--- config.mk ---
export PLATFORM = asap7
export DESIGN_NAME = read_data_check
export DESIGN_NICKNAME = d
export VERILOG_FILES = /design/src/rtl/rdchk_pkg.sv /design/src/rtl/rdchk_addr_gen.sv /design/src/rtl/read_data_check.sv
export SDC_FILE = /design/constraint.sdc
export NUM_CORES = 1
export LEC_CHECK = 0
export ABC_AREA = 1
export BUFFER_PORTS_ARGS = -buffer_cell BUFx2_ASAP7_75t_R
export CAP_MARGIN = 10
export CORE_MARGIN = 1
export CORE_UTILIZATION = 35
export CORNER = BC
export DETAILED_ROUTE_END_ITERATION = 8
export PLACE_DENSITY_LB_ADDON = 0.08
export SYNTH_ARGS = -nofsm -noshare
export SYNTH_HDL_FRONTEND = slang
export SYNTH_SLANG_ARGS = --single-unit
--- constraint.sdc ---
# times in ps, capacitances in fF
create_clock -name clk -period 440 [get_ports clk]
set_input_delay 88 -clock clk [delete_from_list [all_inputs] [get_ports clk]]
set_output_delay 88 -clock clk [all_outputs]
set_load 1 [all_outputs]
--- src/rtl/rdchk_pkg.sv ---
// Shared constants and state type for the read-side pattern checker.
// The write-pattern sequencer imports the same constants, so the addresses
// it fills and the addresses read back here cannot drift apart.
package rdchk_pkg;

  typedef enum logic [2:0] {
    S_IDLE,
    S_ISSUE,
    S_WAIT,
    S_CHECK,
    S_DONE
  } rdchk_state_e;

  localparam int unsigned DEF_NUM_WORDS = 9;
  localparam logic [30:0] DEF_BASE_ADDR = 31'h000_1000;
  localparam logic [30:0] DEF_STRIDE    = 31'h4;
  localparam int unsigned DEF_TIMEOUT   = 255;

  // Per-word wait timer width; covers TIMEOUT up to 255.
  localparam int unsigned TMO_W = 8;
  // Word index width; covers NUM_WORDS up to 15.
  localparam int unsigned IDX_W = 4;

endpackage

--- src/rtl/rdchk_addr_gen.sv ---
// Read address generator: tracks the word index, produces
// BASE_ADDR + idx*STRIDE incrementally (31-bit wrap), flags the last word.
module rdchk_addr_gen
  import rdchk_pkg::*;
#(
  parameter int unsigned NUM_WORDS = DEF_NUM_WORDS,
  parameter logic [30:0] BASE_ADDR = DEF_BASE_ADDR,
  parameter logic [30:0] STRIDE    = DEF_STRIDE
) (
  input  logic        clk,
  input  logic        rst,
  input  logic        i_clear,
  input  logic        i_advance,
  output logic [30:0] o_addr,
  output logic        o_last
);

  logic [IDX_W-1:0] r_idx;
  logic [30:0]      r_addr;

  // Index and running address; the address is accumulated rather than multiplied.
  always_ff @(posedge clk) begin
    if (rst || i_clear) begin
      r_idx  <= '0;
      r_addr <= BASE_ADDR;
    end else if (i_advance) begin
      r_idx  <= r_idx + 1'b1;
      r_addr <= r_addr + STRIDE;
    end
  end

  assign o_addr = r_addr;
  assign o_last = (r_idx == IDX_W'(NUM_WORDS - 1));

endmodule

--- src/rtl/read_data_check.sv ---
// Read-back checker for the MIG write-pattern test path: reads NUM_WORDS
// single words one at a time and expects data == address.
// Optional build macro READ_DATA_CHECK_STOP_ON_ERR_EN: end the run at the
// first mismatch or timeout instead of reading every word.
module read_data_check
  import rdchk_pkg::*;
#(
  parameter int unsigned NUM_WORDS = DEF_NUM_WORDS,
  parameter logic [30:0] BASE_ADDR = DEF_BASE_ADDR,
  parameter logic [30:0] STRIDE    = DEF_STRIDE,
  parameter int unsigned TIMEOUT   = DEF_TIMEOUT
) (
  input  logic        clk,
  input  logic        rst,
  input  logic        start,
  input  logic        mc_rd_rdy,
  output logic        rd_en,
  output logic [30:0] rd_addr,
  input  logic        rd_data_valid,
  input  logic [30:0] rd_data,
  output logic        busy,
  output logic        done,
  output logic        pass,
  output logic [7:0]  err_cnt,
  output logic [30:0] err_addr,
  output logic        timeout
);

  localparam logic [TMO_W-1:0] TMO_LAST = TMO_W'(TIMEOUT - 1);

  rdchk_state_e     r_state, w_next;
  logic [TMO_W-1:0] r_timer;
  logic [30:0]      r_data;
  logic             r_tmo_word;
  logic             r_pass;
  logic [7:0]       r_err_cnt;
  logic [30:0]      r_err_addr;
  logic             r_timeout;

  logic        w_clear;
  logic        w_advance;
  logic [30:0] w_addr;
  logic        w_last;
  logic        w_mismatch;
  logic        w_tmo_hit;
  logic        w_err_evt;
  logic        w_stop;

  rdchk_addr_gen #(
    .NUM_WORDS (NUM_WORDS),
    .BASE_ADDR (BASE_ADDR),
    .STRIDE    (STRIDE)
  ) u_addr_gen (
    .clk       (clk),
    .rst       (rst),
    .i_clear   (w_clear),
    .i_advance (w_advance),
    .o_addr    (w_addr),
    .o_last    (w_last)
  );

  // A timed-out word skips the data compare; its error is counted in WAIT.
  assign w_mismatch = (r_state == S_CHECK) && !r_tmo_word && (r_data != w_addr);
  assign w_tmo_hit  = (r_state == S_WAIT) && !rd_data_valid && (r_timer == TMO_LAST);
  assign w_err_evt  = w_mismatch || w_tmo_hit;

`ifdef READ_DATA_CHECK_STOP_ON_ERR_EN
  assign w_stop = w_mismatch || r_tmo_word;
`else
  assign w_stop = 1'b0;
`endif

  // State register.
  always_ff @(posedge clk) begin
    if (rst) r_state <= S_IDLE;
    else     r_state <= w_next;
  end

  // Next-state decode plus address generator control.
  always_comb begin
    w_next    = r_state;
    w_clear   = 1'b0;
    w_advance = 1'b0;
    case (r_state)
      S_IDLE: begin
        if (start) begin
          w_clear = 1'b1;
          w_next  = S_ISSUE;
        end
      end
      S_ISSUE: begin
        if (mc_rd_rdy) w_next = S_WAIT;
      end
      S_WAIT: begin
        if (rd_data_valid || w_tmo_hit) w_next = S_CHECK;
      end
      S_CHECK: begin
        if (w_last || w_stop) begin
          w_next = S_DONE;
        end else begin
          w_advance = 1'b1;
          w_next    = S_ISSUE;
        end
      end
      S_DONE:  w_next = S_IDLE;
      default: w_next = S_IDLE;
    endcase
  end

  // Per-word timer, data capture, and run result registers.
  always_ff @(posedge clk) begin
    if (rst) begin
      r_timer    <= '0;
      r_data     <= '0;
      r_tmo_word <= 1'b0;
      r_pass     <= 1'b0;
      r_err_cnt  <= '0;
      r_err_addr <= '0;
      r_timeout  <= 1'b0;
    end else begin
      case (r_state)
        S_IDLE: begin
          if (start) begin
            r_pass     <= 1'b0;
            r_err_cnt  <= '0;
            r_err_addr <= '0;
            r_timeout  <= 1'b0;
          end
        end
        S_ISSUE: begin
          r_timer    <= '0;
          r_tmo_word <= 1'b0;
        end
        S_WAIT: begin
          if (rd_data_valid) begin
            r_data <= rd_data;
          end else begin
            r_timer <= r_timer + 1'b1;
            if (w_tmo_hit) begin
              r_tmo_word <= 1'b1;
              r_timeout  <= 1'b1;
            end
          end
        end
        S_DONE:  r_pass <= (r_err_cnt == '0);
        default: ;
      endcase
      if (w_err_evt) begin
        if (r_err_cnt != '1) r_err_cnt <= r_err_cnt + 1'b1;
        if (r_err_cnt == '0) r_err_addr <= w_addr;
      end
    end
  end

  assign rd_en    = (r_state == S_ISSUE);
  assign rd_addr  = w_addr;
  assign busy     = (r_state != S_IDLE);
  assign done     = (r_state == S_DONE);
  assign pass     = r_pass;
  assign err_cnt  = r_err_cnt;
  assign err_addr = r_err_addr;
  assign timeout  = r_timeout;

endmodule

==> results.md <==
• result of the run: complete, no violations
• Routed WL per cell: 2.274 µm
• portion of the post-synthesis area used by sequential elements: 29.65%
• critical path startpoint category: flip-flop
• worst skew pair latency: 63 ps
• leading cell types by total area after synthesis: DFFHQNx1_ASAP7_75t_R 30%, NAND2x1_ASAP7_75t_R 8.1%, AOI21x1_ASAP7_75t_R 6.7%
• cells resized by post-CTS repair: 0
• area after detailed placement: 121.6 µm²
• combined global-route utilization of all metal layers: 7.921%
• first-pass GRT wire length: 4019 µm
• average instance area after synthesis: 0.1249 µm²
• area share of the leading cell type in the synthesized netlist: 29.65%
• boundary pin count: 111
• Post-Place Cells: 1112
• count of nets left with antenna violations after detail routing: 0
• upper clock frequency limit: 3485 MHz
• fraction of registers with async set or reset after synthesis: 0%
• global-route congestion overflow total: 0
• Vert. Die Dim: 20.13 µm
• Req. time, crit path: 488 ps
• top post-synthesis cells by count: 117 x DFFHQNx1_ASAP7_75t_R, 107 x NAND2x1_ASAP7_75t_R, 100 x INVx1_ASAP7_75t_R
• count of final max-slew check failures: 0
• worst setup timing slack at the placement stage: 140.9 ps
• Clock Tree Buf Depth: 2
• total number of placement rows: 66
• final net count: 1035
• number of DRC violations after detailed-routing iteration 0: 122
• critical path fanouts, max: 15
• count of unique library cells instantiated by Yosys: 37
• slack of the critical path: 153.0 ps
• count of endpoints failing hold in the final timing report: 0
• number of diodes added for antenna fixing: 0
• proportion of layout cells with a drive suffix above 1: 29.25%
• hold path start: r_timer[6]
• number of buffers inserted for hold repair after clock tree synthesis: 0
• endpoint type of the worst setup path: flip-flop
• CTS clock-pin slew for the worst setup and hold paths: 12 ps
• Total Die Area: 405.3 µm²
• RSZ-0062 raised after global routing: false
• filler-free cell count of the finished design: 1144
• Clock Skew: 4.545 ps
• Gate Count Post-Synth: 921
• core area: 322.4 µm²
• number of max-cap violations: 0
• Syn. warnings: 1
• first-pass iteration count of the detailed router: 4
• maximum vdd ir drop: 0.003911 V
• minimum period implied by the final worst setup slack: 287.0 ps
• portion of the clock cycle consumed by the worst path in the final layout: 65.22%
• launching instance or port of the critical path: u_addr_gen.o_addr[17]
• number of CTS-inserted buffers: 17
• aggregate negative setup slack: 0 ps
• Post-synth top flop: DFFHQNx1_ASAP7_75t_R
• Power Dens Cells: 9972 nW/µm²
• Clock Sink Count: 117
• final design instance area without fill: 128.3 µm²
• post-synthesis cell area: 115.1 µm²
• reported leakage power: 83.86 nW
• critical path data arrival time: 335 ps
• final weighted congestion in routability-driven placement: 0.5488
• floorplan die width: 20.13 µm
• TritonCTS clock tree: done
• slew at the pin closest to its max-slew limit: 193.7 ps
• cell taking the most area after synthesis: DFFHQNx1_ASAP7_75t_R
• layout filler cell count: 1713
• most repeated cell in the gate-level netlist after synthesis: DFFHQNx1_ASAP7_75t_R
• path class of the lowest-slack min-delay path: flip-flop to flip-flop
• worst r2r src: u_addr_gen.o_addr[17]
• number of storage elements in the synthesis netlist: 117
• area delta synth->final: 11.51%
• total power: 1.279 mW
• maximum number of pins on one net before global-route repair: 53
• routed wire length: 2601 µm
• CP Class: flip-flop to flip-flop
• Setup violations, final: 0
• count of buffers added by post-CTS timing repair for setup: 0
• Buffers on Ports: 108
• number of global-route vias before repair: 7487
• # DRC: 0
• max_slew headroom: 39.47%
• DP HPWL: 1924 µm
• starting density of the core: 35.69%
• number of levels in the clock H-tree: 4
• average via count per standard cell: 6.674
• total via count in the routed design: 7635
• clock root cell: BUFx4_ASAP7_75t_R
state kept, by name, indices dropped and copies added, names as in the netlist:
register / flops
pass: 1
u_addr_gen.o_addr: 29
timeout: 1
r_timer: 8
r_data: 31
err_cnt: 8
err_addr: 31
u_addr_gen.r_idx: 4
r_tmo_word: 1
r_state: 3
per-layer routing:
| layer | GRT usage (%) | vias up | wire, µm |
|---|---|---|---|
| M1 | - | 3105 | - |
| M2 | 18.62 | 4229 | 1171 |
| M3 | 15.64 | 238 | 1238 |
| M4 | 2.387 | 63 | 128 |
| M5 | 1.910 | 0 | 62 |
| M6 | 0 | 0 | 0 |
| M7 | 0 | - | 0 |
metrics by stage:
| step | util, % | hold slack, ps |
|---|---|---|
| detailed placement | 37.72 | 36.54 |
| finish | 39.80 | 37.29 |
| CTS | 39.80 | 37.23 |
| global placement | 37.72 | 36.42 |
| floorplan | - | 35.12 |
| global route | 39.80 | 39.32 |
final cells by class:
type	instances	area, µm²	area share (%)
Tie cell	2	0.08748	0.06818
Clock inverter	4	0.3791	0.2955
Sequential cell	117	34.12	26.59
Timing Repair Buffer	121	9.069	7.068
Clock buffer	28	6.313	4.920
Multi-Input combinational cell	632	69.65	54.28
Inverter	108	4.841	3.773
Tap cell	132	3.849	3.000
cell families (layout without fill, tap and decap cells):
family | after synthesis | in the layout | synth area share [%]
simple gates | 355 | 355 | 30.87
other cells | 1 | 2 | 0.03801
flops | 117 | 117 | 29.65
compound gates | 220 | 220 | 21.27
xor+xnor | 57 | 57 | 8.338
buf+inv | 171 | 261 | 9.833
final timing paths:
check | cells after the start | slack, ps | endpoint
worst max-delay path | 9 | 153 | err_addr[12]
worst min-delay path | 1 | 37 | r_timer[6]
worst max register to register | 9 | 153 | err_addr[12]
worst min register to register | 1 | 37 | r_timer[6]
worst max-delay path, cell delays in order (launching register included):
cell and delay, ps:
DFFHQNx1_ASAP7_75t_R 61, XOR2x1_ASAP7_75t_R 26, NOR2x1_ASAP7_75t_R 11, NAND2x1_ASAP7_75t_R 8, NOR2x1_ASAP7_75t_R 11, NAND2x1_ASAP7_75t_R 8
OAI21x1_ASAP7_75t_R 60, BUFx3_ASAP7_75t_R 45, NAND3x1_ASAP7_75t_R 12, AOI21x1_ASAP7_75t_R 12
placed cells by master (no fill, tap or decap), types with 37 or more instances in the layout:
cell type             count
INVx1_ASAP7_75t_R       100
AND2x2_ASAP7_75t_R       49
BUFx2_ASAP7_75t_R       108
NOR2x1_ASAP7_75t_R       73
DFFHQNx1_ASAP7_75t_R    117
AO21x1_ASAP7_75t_R       46
NAND3x1_ASAP7_75t_R      38
OA211x2_ASAP7_75t_R      37
AOI21x1_ASAP7_75t_R      66
AND3x1_ASAP7_75t_R       57
OAI21x1_ASAP7_75t_R      52
NAND2x1_ASAP7_75t_R     106
report_power, final:
part / switching [mW] / internal [mW] / total [mW]
sequential: 0.0197 / 0.427 / 0.447
combinational: 0.137 / 0.0913 / 0.228
clock: 0.192 / 0.413 / 0.605
total: 0.348 / 0.931 / 1.28
Power figures use the tool's default switching activity.
